## src/rtl/fetch_line_unit_pkg.sv

```systemverilog
// rtl/fetch_line_unit_pkg.sv - shared fetch types: opcodes, queue entry, FSM states, immediate decode
package rv32cpu_type;

    localparam logic [6:0] op_b_jal = 7'b1101111;
    localparam logic [6:0] op_b_br  = 7'b1100011;

    typedef struct packed {
        logic [31:0] pc;
        logic [31:0] ir;
        logic [1:0]  br_predicted;
    } instr_queue_entry_t;

    typedef enum logic [1:0] {REQ, WAIT, HOLD, DROP} fetch_state_t;

    function automatic logic [31:0] imm_j(input logic [31:0] ir);
        return {{12{ir[31]}}, ir[19:12], ir[20], ir[30:21], 1'b0};
    endfunction

    function automatic logic [31:0] imm_b(input logic [31:0] ir);
        return {{20{ir[31]}}, ir[7], ir[30:25], ir[11:8], 1'b0};
    endfunction

endpackage

```

## src/rtl/fetch_line_unit_predecode.sv

```systemverilog
// rtl/fetch_line_unit_predecode.sv - combinational pre-decode and prediction of one fetched line
// Ports: line_pc_i (line base), start_mask_i, line_i, bp_valid_i/bp_counter_i in;
//        mask_o, offset_o, br_en_o, taken_o, next_pc_o, br_predicted_o out.
module fetch_predecode
    import rv32cpu_type::*;
#(
    parameter int  FETCH_WIDTH = 8,
    localparam int OFS_W       = $clog2(FETCH_WIDTH)
) (
    input  logic [31:0]               line_pc_i,
    input  logic [FETCH_WIDTH-1:0]    start_mask_i,
    input  logic [32*FETCH_WIDTH-1:0] line_i,
    input  logic                      bp_valid_i,
    input  logic [1:0]                bp_counter_i,
    output logic [FETCH_WIDTH-1:0]    mask_o,
    output logic [OFS_W-1:0]          offset_o,
    output logic                      br_en_o,
    output logic                      taken_o,
    output logic [31:0]               next_pc_o,
    output logic [1:0]                br_predicted_o
);

    localparam logic [31:0] LINE_BYTES = 32'(4 * FETCH_WIDTH);

    logic        found;
    logic [31:0] ir;
    logic [31:0] win_ir;
    logic        is_jal;
    logic        is_br;
    logic        pred_taken;
    logic [31:0] slot_pc;

    always_comb begin
        mask_o         = '0;
        offset_o       = '0;
        found          = 1'b0;
        ir             = '0;
        win_ir         = '0;
        // Slots are kept up to and including the first control-flow
        // instruction; everything after it is on the wrong path.
        for (int i = 0; i < FETCH_WIDTH; i++) begin
            ir        = line_i[32*i +: 32];
            mask_o[i] = start_mask_i[i] & ~found;
            if (start_mask_i[i] && !found && (ir[6:0] == op_b_jal || ir[6:0] == op_b_br)) begin
                found    = 1'b1;
                offset_o = OFS_W'(i);
                win_ir   = ir;
            end
        end

        is_jal     = found && (win_ir[6:0] == op_b_jal);
        is_br      = found && (win_ir[6:0] == op_b_br);
        pred_taken = bp_valid_i ? bp_counter_i[1] : win_ir[31];
        slot_pc    = line_pc_i + 32'({offset_o, 2'b00});

        br_en_o        = is_br;
        taken_o        = is_jal | (is_br & pred_taken);
        br_predicted_o = '0;
        if (is_br) begin
            br_predicted_o = bp_valid_i ? bp_counter_i : {win_ir[31], ~win_ir[31]};
        end

        if (is_jal) begin
            next_pc_o = slot_pc + imm_j(win_ir);
        end else if (is_br) begin
            next_pc_o = pred_taken ? slot_pc + imm_b(win_ir) : slot_pc + 32'd4;
        end else begin
            next_pc_o = line_pc_i + LINE_BYTES;
        end
    end

endmodule

```

## src/rtl/fetch_line_unit.sv

```systemverilog
// rtl/fetch_line_unit.sv - line fetch stage: request FSM, line buffer, pre-decode and redirect
// Ports: clk, rst (async high); fe_stall_i, fe_flush_i, fe_flush_pc_i from backend/queue;
//        imem_req_o/imem_addr_o/imem_resp_i/imem_data_i to I-cache; bp_valid_i/bp_counter_i;
//        iq_enqueue_o/iq_mask_o/iq_entry_o, br_en_o, fetch_pc_offset_o to the instruction queue.
// Optional macro FETCH_PERF_EN adds perf_lines_o, perf_redirects_o, perf_stall_o counters.
module fetch_line_unit
    import rv32cpu_type::*;
#(
    parameter int          FETCH_WIDTH = 8,
    parameter logic [31:0] RESET_PC    = 32'haaaaa000,
    localparam int         OFS_W       = $clog2(FETCH_WIDTH)
) (
    input  logic                                  clk,
    input  logic                                  rst,
    input  logic                                  fe_stall_i,
    input  logic                                  fe_flush_i,
    input  logic [31:0]                           fe_flush_pc_i,
    output logic                                  imem_req_o,
    output logic [31:0]                           imem_addr_o,
    input  logic                                  imem_resp_i,
    input  logic [32*FETCH_WIDTH-1:0]             imem_data_i,
    input  logic                                  bp_valid_i,
    input  logic [1:0]                            bp_counter_i,
    output logic                                  iq_enqueue_o,
    output logic [FETCH_WIDTH-1:0]                iq_mask_o,
    output instr_queue_entry_t [FETCH_WIDTH-1:0]  iq_entry_o,
    output logic                                  br_en_o,
    output logic [OFS_W-1:0]                      fetch_pc_offset_o
`ifdef FETCH_PERF_EN
    ,
    output logic [31:0]                           perf_lines_o,
    output logic [31:0]                           perf_redirects_o,
    output logic [31:0]                           perf_stall_o
`endif
);

    localparam logic [31:0] LINE_MASK = 32'(4 * FETCH_WIDTH - 1);

    fetch_state_t              state_q, state_d;
    logic [31:0]               pc_q, pc_d;
    logic [32*FETCH_WIDTH-1:0] line_q, line_d;
    logic                      valid_q, valid_d;

    logic [31:0]               line_base;
    logic [FETCH_WIDTH-1:0]    start_mask;
    logic                      offer;
    logic [FETCH_WIDTH-1:0]    pd_mask;
    logic [OFS_W-1:0]          pd_offset;
    logic                      pd_br_en;
    logic                      pd_taken;
    logic [31:0]               pd_next_pc;
    logic [1:0]                pd_br_predicted;

    assign line_base  = pc_q & ~LINE_MASK;
    assign start_mask = {FETCH_WIDTH{1'b1}} << pc_q[OFS_W+1:2];
    assign offer      = (state_q == HOLD) && valid_q;

    fetch_predecode #(.FETCH_WIDTH(FETCH_WIDTH)) u_predecode (
        .line_pc_i      (line_base),
        .start_mask_i   (start_mask),
        .line_i         (line_q),
        .bp_valid_i     (bp_valid_i),
        .bp_counter_i   (bp_counter_i),
        .mask_o         (pd_mask),
        .offset_o       (pd_offset),
        .br_en_o        (pd_br_en),
        .taken_o        (pd_taken),
        .next_pc_o      (pd_next_pc),
        .br_predicted_o (pd_br_predicted)
    );

    always_comb begin
        state_d      = state_q;
        pc_d         = pc_q;
        line_d       = line_q;
        valid_d      = valid_q;
        // A flush in REQ withholds the strobe so the old-path request is never issued.
        imem_req_o   = (state_q == REQ) && !rst && !fe_flush_i;
        iq_enqueue_o = offer && !fe_stall_i && !fe_flush_i;

        if (fe_flush_i) begin
            pc_d    = fe_flush_pc_i;
            valid_d = 1'b0;
            // A request still in flight must have its response swallowed.
            if ((state_q == WAIT || state_q == DROP) && !imem_resp_i) begin
                state_d = DROP;
            end else begin
                state_d = REQ;
            end
        end else begin
            unique case (state_q)
                REQ:  state_d = WAIT;
                WAIT: begin
                    if (imem_resp_i) begin
                        line_d  = imem_data_i;
                        valid_d = 1'b1;
                        state_d = HOLD;
                    end
                end
                HOLD: begin
                    if (!valid_q) begin
                        state_d = REQ;
                    end else if (!fe_stall_i) begin
                        pc_d    = pd_next_pc;
                        valid_d = 1'b0;
                        state_d = REQ;
                    end
                end
                DROP: begin
                    if (imem_resp_i) begin
                        state_d = REQ;
                    end
                end
                default: state_d = REQ;
            endcase
        end
    end

    always_comb begin
        imem_addr_o       = line_base;
        iq_mask_o         = '0;
        iq_entry_o        = '0;
        br_en_o           = 1'b0;
        fetch_pc_offset_o = '0;
        if (offer) begin
            iq_mask_o         = pd_mask;
            br_en_o           = pd_br_en;
            fetch_pc_offset_o = pd_offset;
            for (int i = 0; i < FETCH_WIDTH; i++) begin
                iq_entry_o[i].pc = line_base + 32'(4 * i);
                iq_entry_o[i].ir = line_q[32*i +: 32];
                if (pd_offset == OFS_W'(i)) begin
                    iq_entry_o[i].br_predicted = pd_br_predicted;
                end
            end
        end
    end

    always_ff @(posedge clk or posedge rst) begin
        if (rst) begin
            state_q <= REQ;
            pc_q    <= RESET_PC;
            line_q  <= '0;
            valid_q <= 1'b0;
        end else begin
            state_q <= state_d;
            pc_q    <= pc_d;
            line_q  <= line_d;
            valid_q <= valid_d;
        end
    end

`ifdef FETCH_PERF_EN
    logic [31:0] perf_lines_q, perf_lines_d;
    logic [31:0] perf_redirects_q, perf_redirects_d;
    logic [31:0] perf_stall_q, perf_stall_d;

    // Counters saturate at all-ones rather than wrapping.
    always_comb begin
        perf_lines_d     = perf_lines_q;
        perf_redirects_d = perf_redirects_q;
        perf_stall_d     = perf_stall_q;
        if (iq_enqueue_o && perf_lines_q != '1) begin
            perf_lines_d = perf_lines_q + 32'd1;
        end
        if (((iq_enqueue_o && pd_taken) || fe_flush_i) && perf_redirects_q != '1) begin
            perf_redirects_d = perf_redirects_q + 32'd1;
        end
        if (state_q == HOLD && fe_stall_i && perf_stall_q != '1) begin
            perf_stall_d = perf_stall_q + 32'd1;
        end
    end

    always_ff @(posedge clk or posedge rst) begin
        if (rst) begin
            perf_lines_q     <= '0;
            perf_redirects_q <= '0;
            perf_stall_q     <= '0;
        end else begin
            perf_lines_q     <= perf_lines_d;
            perf_redirects_q <= perf_redirects_d;
            perf_stall_q     <= perf_stall_d;
        end
    end

    assign perf_lines_o     = perf_lines_q;
    assign perf_redirects_o = perf_redirects_q;
    assign perf_stall_o     = perf_stall_q;
`endif

endmodule

```

## config.mk

```make
export PLATFORM = asap7
export DESIGN_NAME = fetch_line_unit
export DESIGN_NICKNAME = d
export VERILOG_FILES = /design/src/rtl/fetch_line_unit_pkg.sv /design/src/rtl/fetch_line_unit_predecode.sv /design/src/rtl/fetch_line_unit.sv
export SDC_FILE = /design/constraint.sdc
export NUM_CORES = 1
export LEC_CHECK = 0
export ABC_AREA = 1
export BUFFER_PORTS_ARGS = -buffer_cell BUFx3_ASAP7_75t_R
export CORE_AREA = 0.5 0.5 29.3 29.5
export CORNER = BC
export DETAILED_ROUTE_END_ITERATION = 10
export DIE_AREA = 0 0 29.8 30
export PLACE_DENSITY = 0.75
export SYNTH_ARGS = -nofsm -noshare
export SYNTH_HDL_FRONTEND = slang
export SYNTH_SLANG_ARGS = --single-unit
```

## constraint.sdc

```tcl
# times in ps, capacitances in fF
create_clock -name clk -period 1710 [get_ports clk]
set_clock_uncertainty 10 [all_clocks]
set_input_delay 85.5 -clock clk [delete_from_list [all_inputs] [get_ports clk]]
set_output_delay 85.5 -clock clk [all_outputs]
set_load 0.5 [all_outputs]
```

Yosys cells after proc, flatten, opt, wreduce, memory -nomap -nowiden
Index checks and enable logic that the tools add are counted.

Flip-flop bits (word level): 291. Bits of input ports: 296. Output and inout port bits: 574.

Shift operators: 1. Reductions and logical operators: 52. Equality and inequality tests: 32. Muxes and demuxes: 57. Bitwise operators: 16. Add/subtract/negate cells: 12.

Operators by type and width (number): 2-to-1 mux 528 bit (1); 2-to-1 mux 32 bit (15); adder 32 x 5 -> 32 bit, second input constant (4); == test 7 bit, second input constant (18); adder 32 x 3 -> 32 bit, second input constant (2); adder 32 bit (2); adder 32 x 4 -> 32 bit, second input constant (2); 2-to-1 mux 2 bit (18); adder 32 x 5 -> 32 bit (1); adder 32 x 6 -> 32 bit, second input constant (1); logical AND 1 bit (23); 2-to-1 mux 1 bit (15); 2-to-1 mux 3 bit (5); == test 3 bit, second input constant (4); logical NOT 1 bit (11); logical OR 1 bit (9); inverter 1 bit (9); AND reduction 3 bit (3); 2-to-1 mux 8 bit (1); one-hot mux 2 bit (4 select lines) (1); << shifter 8 x 3 -> 8 bit, first input constant (1); bitwise AND 1 bit (7); == test 3 x 2 -> 1 bit, second input constant (2); != test 3 bit, second input constant (2); 11 further kinds (13).

Depth between registers and ports, before layout
Gate-level depths: netlist of the first run.

Depth after elaboration: 41. Gate-level depth with buffers: 30.

Modules after synthesis
Synthesis of the first run repeated with hierarchy kept, for this count alone.

Cell total of the unflattened synthesis: 3312. Area total of the unflattened synthesis: 379.576 µm².

By module, submodules not included: fetch_line_unit (cells each 1969, area an instance 245.308 µm², sequential area each 109.554 µm², times used 1); fetch_predecode (cells each 1343, area an instance 134.267 µm², sequential area each 0.000 µm², times used 1).

Least setup slack after synthesis of the first run
Ideal clock, no wire load.

Kind: input to output. Start: in rst. End: out imem_req_o. Path slack: 850.5 ps. Arrival: 764.0 ps. Required time: 1614.5 ps. Stages: 2. Buffers on the path: 0. Cell sequence: INVx1 > AND3x1.

Longest elaborated chain between the ends: 3.

RTL lines: start: declaration (line fetch_line_unit.sv:14) `input logic rst,`; logical NOT 1 bit (no source line); logical AND 1 bit (2 in a row) (line fetch_line_unit.sv:78) `imem_req_o = (state_q == REQ) && !rst && !fe_flush_i;`; end: declaration (line fetch_line_unit.sv:18) `output logic imem_req_o,`.

No other way between the ends.

Worst setup path after layout of the first run
Start: reg pc_q[4]. End: reg pc_q[8].

Longest elaborated chain between the ends: 40. Elaborated cells on any way between the ends: 62.

RTL lines: start: declaration (line fetch_line_unit.sv:40) `logic [31:0] pc_q, pc_d;`; start signal: assignment (line fetch_line_unit.sv:147) `pc_q <= pc_d;`; << shifter 8 x 3 -> 8 bit * (line fetch_line_unit.sv:55) `assign start_mask = {FETCH_WIDTH{1'b1}} << pc_q[OFS_W+1:2];`; logical AND 1 bit (line fetch_line_unit_predecode.sv:44) `if (start_mask_i[i] && !found && (ir[6:0] == op_b_jal || ir[6:0] == op_b_br)) begin`; 2-to-1 mux 1 bit (line fetch_line_unit_predecode.sv:44); logical NOT 1 bit (line fetch_line_unit_predecode.sv:44); logical AND 1 bit (2 in a row) (line fetch_line_unit_predecode.sv:44); 2-to-1 mux 1 bit (line fetch_line_unit_predecode.sv:44); logical NOT 1 bit (line fetch_line_unit_predecode.sv:44); logical AND 1 bit (2 in a row) (line fetch_line_unit_predecode.sv:44); [22 not listed]; adder 32 x 3 -> 32 bit or adder 32 bit (tied branches) (line fetch_line_unit_predecode.sv:66) `next_pc_o = pred_taken ? slot_pc + imm_b(win_ir) : slot_pc + 32'd4;`; 2-to-1 mux 32 bit (line fetch_line_unit_predecode.sv:66); 2-to-1 mux 32 bit (line fetch_line_unit_predecode.sv:65) `end else if (is_br) begin`; 2-to-1 mux 32 bit * (line fetch_line_unit_predecode.sv:63) `if (is_jal) begin`; 2-to-1 mux 32 bit * (line fetch_line_unit.sv:103) `end else if (!fe_stall_i) begin`; 2-to-1 mux 32 bit * (line fetch_line_unit.sv:101) `if (!valid_q) begin`; 2-to-1 mux 32 bit * (line fetch_line_unit.sv:91) `unique case (state_q)`; 2-to-1 mux 32 bit * (line fetch_line_unit.sv:81) `if (fe_flush_i) begin`.

Mark *: on every way between the ends. The rest lies on a longest branch, timed or not. The select of a mux whose other input is x is not followed. A chain may end at the register's enable or synchronous reset.

==> implementation parameters, run 1 <==
Parameter                              Value

Status
  Result of the run ... finished, violations left
  Failing checks ... slew limit

Synthesis
  Syn. warnings ... 1
  Part of the Yosys area used for sequential elements ... 31.4%
  Post-synthesis async set-or-reset flop share ... 100%
  Dominant cell type by area after synthesis ... DFFASRHQNx1_ASAP7_75t_R
  Leading register cell type out of synthesis ... DFFASRHQNx1_ASAP7_75t_R
  Synthesized area ... 349 µm²
  Area share of the largest cell type after synthesis ... 31.4%
  Number of flip-flops and latches in the synthesized netlist ... 289
  Post-Synthesis Mean Instance Area ... 0.119 µm²
  Synthesized instance count ... 2944
  Count of different cell masters after synthesis ... 41
  Top cells by area in the synthesized netlist ... DFFASRHQNx1_ASAP7_75t_R, NAND2x1_ASAP7_75t_R, OA21x2_ASAP7_75t_R, BUFx2_ASAP7_75t_R, NOR2x1_ASAP7_75t_R

Power and ir drop
  Static power due to leakage ... 264 nW
  Maximum vdd drop ... 0.00130 V
  Power density of the placed cells ... 5360 nW/µm²
  Total power of the final layout ... 2.27 mW

Routing
  M2 wire length ... 3530 µm
  DR DRC count ... 0
  Number of search-and-repair iterations in the first detailed-routing pass ... 4
  Initial DRC Count ... 469
  Wire length per cell after detailed routing ... 2.79 µm
  Vias after detailed routing ... 29100
  M3 routed WL ... 5180 µm
  WL final ... 11200 µm
  Routed wire length on M4 ... 1650 µm
  Number of nets with antenna violations after routing ... 0
  Average via count per standard cell ... 7.28

Setup path
  Type of destination of the critical path ... flip-flop
  Worst endpoint required time ... 1756 ps
  Max FO, Critical Path ... 41
  Startpoint types ... flip-flop
  Data arrival at the endpoint of the critical path ... 802 ps
  Start-to-end type of the worst setup path ... flip-flop to flip-flop

Clock tree
  Post_cts resized ... 0
  H-Tree Level Count ... 1
  Number of hold buffers added after cts ... 0
  Clock tree from TritonCTS ... done
  Clock tree sinks ... 289
  CTS Buf Count ... 18
  Number of buffers inserted by post-CTS setup repair ... 0
  Maximum buffer depth of the clock tree ... 3
  Worst skew pair latency ... 73 ps
  Library cell used as clock root buffer ... BUFx8_ASAP7_75t_R
  Clock-pin slew on the worst setup and hold paths ... 15 ps

STA
  Relative slew slack ... -7.14%
  RSZ-0062 raised after global routing ... no
  Minimum clock period after layout ... 757 ps
  Number of setup violations in the final report ... 0
  Final Max Slew Viols ... 33
  Final Cycle Share ... 44.2%
  Setup TNS ... 0 ps
  Maximum achievable frequency ... 1.32 GHz
  Worst-margin pin slew ... 343 ps
  Final hold violation count ... 0

Floorplanning
  Initial Utilization ... 42.0%
  Total core area ... 830 µm²
  Ports ... 870
  Width of the chip ... 29.8 µm
  Die span in y ... 30 µm
  Row Count ... 107
  Die Outline Area ... 894 µm²

Placement
  RD Place Congestion ... 0.621
  Half-perimeter wire length after detailed placement ... 8830 µm
  Number of input and output port buffers inserted ... 834
  Count of placed standard cells including taps ... 3964

Global route
  Pin count of the biggest net entering global routing ... 132
  Grt ovf ... 0
  GRT Total Usage ... 14.4%
  Vias in the first global route ... 25800
  Global-route wire length before repair ... 15700 µm

Final layout
  Share of layout cells above drive strength 1 ... 37.6%
  Area growth from synthesis to layout ... 21.5%
  Most common cell after layout, fill and taps aside ... BUFx3_ASAP7_75t_R
  Final net count ... 4018
  Commonest cells after routing, fill and taps aside ... BUFx3_ASAP7_75t_R, NAND2x1_ASAP7_75t_R, OA21x2_ASAP7_75t_R, INVx1_ASAP7_75t_R
  Number of antenna diodes ... 0
  Non-filler cells, final ... 3997

Hold path
  Type of the tightest min-delay check ... input pin to flip-flop

Run
  Number of max-cap violations ... 0
-- cells in the mapped netlist, drive strengths merged (74+ instances only) --
master     number
NAND2         455
BUF           419
OA21          325
INV           312
DFFASRHQN     289
NOR2          279
AND3          184
OAI21         166
AOI21         129
AO21           96
XOR2           80
AND2           74
-- report_power, final --
group,switching (mW),internal (mW),total [mW]
Sequential,0.145,0.443,0.588
Combinational,0.802,0.672,1.47
Clock,0.102,0.107,0.209
-- per-stage QoR --
stage	utilization, %	setup WS [ps]	instance area [µm²]	hold WS, ps
after global placement	50.0	999	415	33.5
after CTS	51.0	981	423	10.9
after detailed placement	50.0	1006	415	35.6
after global routing	51.1	940	424	12.0
final	51.1	953	424	14.8
after floorplan	-	850	363	31.2
-- flip-flops by register name (all words and copies together) (netlist names) --
name and flops:
state_q 2, line_q 256, pc_q 30, valid_q 1
-- metal layers --
| metal | vias to the layer above | GRT usage [%] | part of all wire, % |
|---|---|---|---|
| M7 | - | 0 | 0 |
| M1 | 10400 | - | - |
| M2 | 15600 | 30.2 | 32 |
| M5 | 4 | 5.65 | 7.2 |
| M4 | 629 | 7.11 | 15 |
| M6 | 0 | 0 | 0.0090 |
| M3 | 2379 | 28.1 | 46 |
-- cell families after synthesis --
group / Yosys count / share of synthesized area, %
DFF: 289 / 31.4
AOI/OAI and AO/OA: 773 / 24.2
and+or+nand+nor: 1053 / 27.2
buffers and inverters: 731 / 12.8
xor gates and xnor gates: 93 / 4.28
adders and majority gates: 3 / 0.175
other: 2 / 0.0251
-- critical path, stage by stage, from the launching register on --
cell	delay, ps
DFFASRHQNx1_ASAP7_75t_R	75
NAND3x2_ASAP7_75t_R	36
NOR2x2_ASAP7_75t_R	15
NAND2x2_ASAP7_75t_R	25
OAI21x1_ASAP7_75t_R	29
AOI21x1_ASAP7_75t_R	23
OAI21x1_ASAP7_75t_R	20
AOI211x1_ASAP7_75t_R	22
NAND2x1_ASAP7_75t_R	61
NOR2x1_ASAP7_75t_R	16
OR5x1_ASAP7_75t_R	20
AO21x1_ASAP7_75t_R	13
BUFx3_ASAP7_75t_R	28
AOI21x1_ASAP7_75t_R	13
BUFx3_ASAP7_75t_R	31
INVx1_ASAP7_75t_R	128
AND3x1_ASAP7_75t_R	42
AOI21x1_ASAP7_75t_R	8
OA211x2_ASAP7_75t_R	27
OAI22x1_ASAP7_75t_R	9
-- cell type report --
class | instances | area, µm²
Tap cell | 268 | 7.81
Inverter | 312 | 13.7
Tie cell | 322 | 14.1
Clock inverter | 6 | 1.53
Sequential cell | 289 | 110
Multi-Input combinational cell | 1922 | 195
Clock buffer | 24 | 6.34
Timing Repair Buffer | 854 | 75.9
Fill cell | 4498 | 406
-- worst paths after layout --
check / start / end / slack [ps] / depth (start not counted)
min in group asynchronous: rst / pc_q[26]$_DFFE_PP0P_ / 29 / 2
max in group asynchronous: rst / line_q[126]$_DFFE_PP0P_ / 1410 / 5
worst max register to register: pc_q[4]$_DFFE_PP0P_ / pc_q[8]$_DFFE_PP0P_ / 953 / 19
worst max-delay path: pc_q[4]$_DFFE_PP0P_ / pc_q[8]$_DFFE_PP0P_ / 953 / 19
worst min register to register: pc_q[17]$_DFFE_PP1P_ / pc_q[17]$_DFFE_PP1P_ / 36 / 1
worst min-delay path: imem_data_i[177] / line_q[177]$_DFFE_PP0P_ / 15 / 2
Note: power is estimated with default switching activity, not from simulation.
==> run 2: changes to the inputs <==
--- a/config.mk
+++ b/config.mk
@@ -11,7 +11,7 @@
 export CORNER = BC
 export DETAILED_ROUTE_END_ITERATION = 10
 export DIE_AREA = 0 0 29.8 30
-export PLACE_DENSITY = 0.75
+export PLACE_DENSITY = 0.77
 export SYNTH_ARGS = -nofsm -noshare
 export SYNTH_HDL_FRONTEND = slang
 export SYNTH_SLANG_ARGS = --single-unit
==> constraint.sdc (replaced) <==
# times in ps, capacitances in fF
create_clock -name clk -period 640 [get_ports clk]
set_clock_uncertainty 10 [all_clocks]
set_input_delay 32 -clock clk [delete_from_list [all_inputs] [get_ports clk]]
set_output_delay 32 -clock clk [all_outputs]
set_load 0.5 [all_outputs]
==> run 2 against run 1 <==
Net effect:
- the run ends with hold timing, slew limit unresolved
- sequential share of layout area decreased by 4.1 points
- clock-buffer cell count decreased by 1
- first-iteration DRC count increased by 97%
- hold slack got worse by 18 ps
- sequential power increased to 2.7 times the previous value
- global-route usage increased by 1.7 points
- fmax increased by 22%
- die area unchanged
- total power increased to 2.9 times the previous value
- largest power group unchanged
==> implementation parameters, run 2 (synthesis results as in run 1) <==
Parameter                              Value

Routing
  Number of nets with antenna violations after routing ... 0 (unchanged)
  M3 routed WL ... 7050 µm (was 5180 µm)
  Routed wire length on M4 ... 2230 µm (was 1650 µm)
  WL final ... 14100 µm (was 11200 µm)
  Initial DRC Count ... 922 (was 469)
  Highest metal layer with signal wires ... M7 (was M6)
  Wire length per cell after detailed routing ... 2.77 µm (was 2.79 µm)
  Vias after detailed routing ... 37300 (was 29100)
  DR DRC count ... 0 (unchanged)
  Number of search-and-repair iterations in the first detailed-routing pass ... 5 (was 4)
  M2 wire length ... 3880 µm (was 3530 µm)
  Average via count per standard cell ... 7.30 (was 7.28)

Clock tree
  Worst skew pair latency ... 73 ps (about the same)
  H-Tree Level Count ... 1 (unchanged)
  Clock-pin slew on the worst setup and hold paths ... 16 ps (was 15 ps)
  Clock tree sinks ... 289 (unchanged)
  CTS Buf Count ... 17 (was 18)
  Library cell used as clock root buffer ... BUFx8_ASAP7_75t_R (unchanged)
  Clock tree from TritonCTS ... done (unchanged)
  Maximum buffer depth of the clock tree ... 3 (unchanged)

Setup path
  Largest delay share family, worst path ... compound AO/OA/AOI/OAI gates (was simple AND/OR/NAND/NOR gates)
  Data arrival at the endpoint of the critical path ... 662 ps (was 802 ps)
  Highest cell delay on the worst timing path ... 52 ps (was 128 ps)
  Startpoint types ... flip-flop (unchanged)
  Start-to-end type of the worst setup path ... flip-flop to flip-flop (unchanged)
  Reg2Reg Setup Slack ... 22 ps (was 953 ps)
  Type of destination of the critical path ... flip-flop (unchanged)
  Cell at the slowest stage of the critical path ... DFFASRHQNx1_ASAP7_75t_R (was INVx1_ASAP7_75t_R)
  Worst r2r dst ... pc_q[22]$_DFFE_PP0P_ (was pc_q[8]$_DFFE_PP0P_)
  Bufs and invs on worst path ... 5 (was 3)
  Worst endpoint required time ... 684 ps (was 1756 ps)
  Cell repeated most along the worst path ... OAI21x1_ASAP7_75t_R (was AOI21x1_ASAP7_75t_R)
  Max FO, Critical Path ... 23 (was 41)
  Worst reg2reg path startpoint ... line_q[3]$_DFFE_PP0P_ (was pc_q[4]$_DFFE_PP0P_)
  Worst-case reg-to-reg path depth ... 26 (was 19)

Placement
  Half-perimeter wire length after detailed placement ... 8970 µm (was 8830 µm)
  RD Place Congestion ... 0.625 (was 0.621)
  Count of placed standard cells including taps ... 3987 (was 3964)
  Number of input and output port buffers inserted ... 834 (unchanged)

Hold path
  Type of the tightest min-delay check ... input pin to asynchronous set/reset pin (was input pin to flip-flop)

Global route
  Vias in the first global route ... 30900 (was 25800)
  Global-route wire length before repair ... 17900 µm (was 15700 µm)
  Grt ovf ... 0 (unchanged)
  GRT Total Usage ... 16.2% (was 14.4%)
  Pin count of the biggest net entering global routing ... 133 (was 132)

STA
  Minimum clock period after layout ... 618 ps (was 757 ps)
  Final Cycle Share ... 96.6% (was 44.2%)
  Worst slack on hold paths ... -3.53 ps (was 14.8 ps)
  Final hold violation count ... 5 (was 0)
  Setup TNS ... 0 ps (unchanged)
  Relative slew slack ... -15.3% (was -7.14%)
  Final Max Slew Viols ... 103 (was 33)
  Number of setup violations in the final report ... 0 (unchanged)
  Worst-margin pin slew ... 369 ps (was 343 ps)
  Maximum achievable frequency ... 1.62 GHz (was 1.32 GHz)

Final layout
  Non-filler cells, final ... 5107 (was 3997)
  Most common cell after layout, fill and taps aside ... BUFx2_ASAP7_75t_R (was BUFx3_ASAP7_75t_R)
  Area growth from synthesis to layout ... 44.3% (was 21.5%)
  Largest registers ... line_q: 256 flops, pc_q: 30 flops, state_q: 2 flops (unchanged)
  Final net count ... 5128 (was 4018)
  Largest register FFs ... 256 (unchanged)
  Commonest cells after routing, fill and taps aside ... BUFx2_ASAP7_75t_R, BUFx3_ASAP7_75t_R, NAND2x1_ASAP7_75t_R, OA21x2_ASAP7_75t_R, INVx1_ASAP7_75t_R (was BUFx3_ASAP7_75t_R, NAND2x1_ASAP7_75t_R, OA21x2_ASAP7_75t_R, INVx1_ASAP7_75t_R)
  Register with the highest flop count ... line_q (unchanged)
  Share of layout cells above drive strength 1 ... 51.9% (was 37.6%)
  Number of antenna diodes ... 0 (unchanged)
  Fraction of the core area covered by cells at the end of the flow ... 60.7% (was 51.1%)

Floorplanning
  Die Outline Area ... 894 µm² (unchanged)
  Width of the chip ... 29.8 µm (unchanged)
  Ports ... 870 (unchanged)
  Total core area ... 830 µm² (unchanged)
  Row Count ... 107 (unchanged)
  Initial Utilization ... 42.0% (unchanged)
  Die span in y ... 30 µm (unchanged)

Status
  Result of the run ... finished, violations left (unchanged)
  Failing checks ... hold timing, slew limit (was slew limit)

Power and ir drop
  Maximum vdd drop ... 0.00507 V (was 0.00130 V)
  Power density of the placed cells ... 13300 nW/µm² (was 5360 nW/µm²)
  Static power due to leakage ... 315 nW (was 264 nW)

Run
  Number of max-cap violations ... 0 (unchanged)
[run 2: cell types whose count changed in the layout (fill, tap and decap cells not counted), moves of 2 or more]
cell,change
CKINVDCx6p67_ASAP7_75t_R,-3
BUFx3_ASAP7_75t_R,+23
BUFx8_ASAP7_75t_R,+2
BUFx16f_ASAP7_75t_R,-5
INVx5_ASAP7_75t_R,+3
BUFx6f_ASAP7_75t_R,+3
BUFx2_ASAP7_75t_R,+1087
[run 2: how the worst max path moves through the flow]
stage,startpoint,endpoint,slack [ps],cells past startpoint
finish,line_q[3]$_DFFE_PP0P_,pc_q[22]$_DFFE_PP0P_,22,26
global route,pc_q[2]$_DFFE_PP0P_,pc_q[22]$_DFFE_PP0P_,-2,24
CTS,line_q[3]$_DFFE_PP0P_,pc_q[23]$_DFFE_PP1P_,21,25
detailed placement,line_q[3]$_DFFE_PP0P_,pc_q[27]$_DFFE_PP1P_,33,26
global placement,pc_q[3]$_DFFE_PP0P_,pc_q[27]$_DFFE_PP1P_,44,26
floorplan,line_q[3]$_DFFE_PP0P_,pc_q[22]$_DFFE_PP0P_,90,27
[run 2: worst reg2reg max path, delay by kind of cell (launching register included)]
kind / cells / stage delay [ps]
adders and majority gates: 1 / 40
AOI/OAI and AO/OA: 13 / 221
buffers and inverters: 5 / 99
and+or+nand+nor: 5 / 126
xor gates and xnor gates: 2 / 53
DFF: 1 / 52
[run 2: through the flow]
step / setup slack [ps] / cell area, µm² / power, mW
floorplan: 89.7 / 363 / 4.85
global placement: 44.1 / 417 / 5.46
detailed placement: 33.4 / 417 / 5.49
CTS: 21.1 / 483 / 6.44
global route: -1.75 / 504 / 6.83
finish: 21.6 / 504 / 6.68
[run 2: per-layer routing]
metal  vias up  track usage [%]
M3        4362             34.4
M2       19300             33.5
M5          24             4.58
M4         896             6.14
M1       12700                -
M6           6            0.127
M7           -                0
[run 2: layout make-up]
type / count / area [µm²]
clock buffers: 23 / 5.98
clock inverters: 6 / 0.846
fillers: 3655 / 326
inverters: 312 / 13.8
multi-input cells: 1922 / 195
flip-flops and latches: 289 / 110
well taps: 268 / 7.81
tie cells: 322 / 14.1
repair buffers: 1965 / 157
[run 2: report_power, final]
part	internal (mW)	leakage, nW	total, mW	switching (mW)
registers	1.18	35.4	1.61	0.426
clock network	0.269	6.43	0.544	0.274
logic	2.14	273	4.53	2.39
total	3.60	315	6.68	3.09
[run 2: repair_timing]
| item | 4_1_cts | 5_1_grt |
|---|---|---|
| hold endpoints to repair | 371 | 298 |
| setup buffers | 0 | 3 |
| endpoints found under the setup margin | 0 | 3 |
| hold buffers | 804 | 284 |
| resized for setup | 0 | 2 |
==> run 3: changes to the inputs <==
--- a/config.mk
+++ b/config.mk
@@ -7,11 +7,16 @@
 export LEC_CHECK = 0
 export ABC_AREA = 1
 export BUFFER_PORTS_ARGS = -buffer_cell BUFx3_ASAP7_75t_R
-export CORE_AREA = 0.5 0.5 29.3 29.5
+export CELL_PAD_IN_SITES_DETAIL_PLACEMENT = 0
+export CELL_PAD_IN_SITES_GLOBAL_PLACEMENT = 1
+export CORE_ASPECT_RATIO = 0.9
+export CORE_MARGIN = 0.5
+export CORE_UTILIZATION = 36
 export CORNER = BC
 export DETAILED_ROUTE_END_ITERATION = 10
-export DIE_AREA = 0 0 29.8 30
-export PLACE_DENSITY = 0.77
+export GPL_ROUTABILITY_DRIVEN = 0
+export PLACE_DENSITY = 0.85
+export REMOVE_ABC_BUFFERS = 1
 export SYNTH_ARGS = -nofsm -noshare
 export SYNTH_HDL_FRONTEND = slang
 export SYNTH_SLANG_ARGS = --single-unit
==> run 3 against run 2 <==
Net effect:
- combinational power is 2% lower
- routed wire length is 9.9% lower
- final cell count is 1.1% higher
- the run now ends clean
- highest routed layer is now M6
- largest cell class unchanged
==> implementation parameters, run 3 (synthesis results as in run 1) <==
Parameter                              Value

Setup path
  Max FO, Critical Path ... 31 (was 23)
  Worst endpoint required time ... 598 ps (was 684 ps)
  Reg2Reg Setup Slack ... 36 ps (was 22 ps)
  Startpoint types ... flip-flop (unchanged)
  Start-to-end type of the worst setup path ... flip-flop to primary output (was flip-flop to flip-flop)
  Data arrival at the endpoint of the critical path ... 572 ps (was 662 ps)
  Worst-case reg-to-reg path depth ... 26 (unchanged)
  Type of destination of the critical path ... primary output (was flip-flop)

STA
  Number of setup violations in the final report ... 0 (unchanged)
  Final Max Slew Viols ... 0 (was 103)
  Maximum achievable frequency ... 1.63 GHz (was 1.62 GHz)
  Worst-margin pin slew ... 294 ps (was 369 ps)
  Minimum clock period after layout ... 614 ps (was 618 ps)
  Relative slew slack ... 7.98% (was -15.3%)
  RSZ-0062 raised after global routing ... no
  Final hold violation count ... 0 (was 5)
  Final Cycle Share ... 96.0% (was 96.6%)

Floorplanning
  Die Outline Area ... 1030 µm² (was 894 µm²)
  Width of the chip ... 33.8 µm (was 29.8 µm)
  Row Count ... 109 (was 107)
  Die span in y ... 30.5 µm (was 30 µm)
  Ports ... 870 (unchanged)
  Initial Utilization ... 36.2% (was 42.0%)
  Total core area ... 965 µm² (was 830 µm²)

Final layout
  Most common cell after layout, fill and taps aside ... BUFx2_ASAP7_75t_R (unchanged)
  Commonest cells after routing, fill and taps aside ... BUFx2_ASAP7_75t_R, BUFx3_ASAP7_75t_R, NAND2x1_ASAP7_75t_R, OA21x2_ASAP7_75t_R, INVx1_ASAP7_75t_R (unchanged)
  Largest registers ... line_q: 256 flops, pc_q: 30 flops, state_q: 2 flops (unchanged)
  Share of layout cells above drive strength 1 ... 52.4% (was 51.9%)
  Final std cell area, no fill ... 508 µm² (was 504 µm²)
  Number of antenna diodes ... 0 (unchanged)
  Final net count ... 5174 (was 5128)
  Area growth from synthesis to layout ... 45.5% (was 44.3%)
  Fraction of the core area covered by cells at the end of the flow ... 52.7% (was 60.7%)
  Register with the highest flop count ... line_q (unchanged)
  Largest register FFs ... 256 (unchanged)
  Non-filler cells, final ... 5161 (was 5107)

Clock tree
  Worst skew pair latency ... 75 ps (was 73 ps)
  CTS Buf Count ... 19 (was 17)
  Clock-pin slew on the worst setup and hold paths ... 15 ps (was 16 ps)
  Clock tree from TritonCTS ... done (unchanged)
  Post_cts resized ... 0 (unchanged)
  Library cell used as clock root buffer ... BUFx8_ASAP7_75t_R (unchanged)
  H-Tree Level Count ... 1 (unchanged)
  Number of buffers inserted by post-CTS setup repair ... 0 (unchanged)
  Clock tree sinks ... 289 (unchanged)
  Maximum buffer depth of the clock tree ... 3 (unchanged)
  Number of hold buffers added after cts ... 808 (was 804)

Global route
  Global-route wire length before repair ... 17300 µm (was 17900 µm)
  Pin count of the biggest net entering global routing ... 117 (was 133)
  Vias in the first global route ... 30200 (was 30900)
  GRT Total Usage ... 13.5% (was 16.2%)
  Grt ovf ... 0 (unchanged)

Placement
  Cell area after placement ... 418 µm² (was 417 µm²)
  Number of input and output port buffers inserted ... 834 (unchanged)
  Half-perimeter wire length after detailed placement ... 8810 µm (was 8970 µm)
  Count of placed standard cells including taps ... 3996 (was 3987)

Routing
  Number of nets with antenna violations after routing ... 0 (unchanged)
  WL final ... 12700 µm (was 14100 µm)
  DR DRC count ... 0 (unchanged)
  Wire length per cell after detailed routing ... 2.47 µm (was 2.77 µm)
  Average via count per standard cell ... 6.84 (was 7.30)
  Vias after detailed routing ... 35300 (was 37300)
  Number of search-and-repair iterations in the first detailed-routing pass ... 4 (was 5)
  Initial DRC Count ... 645 (was 922)

Power and ir drop
  Power density of the placed cells ... 13000 nW/µm² (was 13300 nW/µm²)
  Total power of the final layout ... 6.61 mW (was 6.68 mW)
  Static power due to leakage ... 318 nW (was 315 nW)
  Maximum vdd drop ... 0.00466 V (was 0.00507 V)

Status
  Result of the run ... finished clean (was finished, violations left)

Run
  Number of max-cap violations ... 0 (unchanged)

Hold path
  Type of the tightest min-delay check ... input pin to asynchronous set/reset pin (unchanged)
==> run 3: area by class of cell <==
type / instances / area, µm²
clock buffers: 27 / 6.77
clock inverters: 7 / 0.802
flip-flops and latches: 289 / 110
well taps: 273 / 7.96
repair buffers: 2009 / 160
tie cells: 322 / 14.1
multi-input cells: 1922 / 195
fillers: 4818 / 457
inverters: 312 / 13.7
==> run 3: power breakdown <==
group          switching (mW)  internal [mW]
clock                   0.282          0.303
sequential              0.388           1.18
combinational            2.31           2.14
==> run 3: layer usage <==
layer / global-route usage [%] / up-vias / wire [µm]
M2: 29.7 / 18800 / 4140
M6: 0 / 0 / 4
M5: 3.23 / 4 / 545
M4: 5.54 / 661 / 1760
M1: - / 12800 / -
M7: 0 / - / 0
M3: 27.4 / 3132 / 6300
==> run 3: stage by stage <==
stage               TNS (ps)  worst slack (ps)  hold slack, ps
floorplan            -229425              -767            23.4
global placement           0              61.8            33.6
detailed placement         0              57.4            34.0
CTS                        0              24.4           -39.3
global route               0              3.38          -0.843
finish                     0              25.7            2.47
==> run 3: path summary, 6_finish.rpt <==
check                                      startpoint                      to
worst min-delay path                              rst  line_q[10]$_DFFE_PP0P_
max in group asynchronous                         rst    pc_q[27]$_DFFE_PP1P_
worst min register to register   pc_q[17]$_DFFE_PP1P_    pc_q[17]$_DFFE_PP1P_
worst max register to register  line_q[3]$_DFFE_PP0P_    pc_q[22]$_DFFE_PP0P_
worst max-delay path            line_q[3]$_DFFE_PP0P_          iq_entry_o[66]
min in group clk                           fe_flush_i    pc_q[29]$_DFFE_PP1P_
==> run 3: worst max-delay path, stage by stage, from the launching register on <==
cell                     delay [ps]
DFFASRHQNx1_ASAP7_75t_R          53
XOR2x2_ASAP7_75t_R               31
NOR2x1_ASAP7_75t_R               15
NAND2x2_ASAP7_75t_R              27
OAI21x1_ASAP7_75t_R              29
AOI221x1_ASAP7_75t_R             31
OAI21x1_ASAP7_75t_R              22
AOI21x1_ASAP7_75t_R              22
NAND3x1_ASAP7_75t_R              14
BUFx3_ASAP7_75t_R                24
NOR2x1_ASAP7_75t_R               13
OR5x1_ASAP7_75t_R                17
AO21x1_ASAP7_75t_R               16
AOI21x1_ASAP7_75t_R              28
BUFx3_ASAP7_75t_R                43
AND2x2_ASAP7_75t_R               42
INVx1_ASAP7_75t_R                17
NOR2x1_ASAP7_75t_R                9
BUFx3_ASAP7_75t_R                16
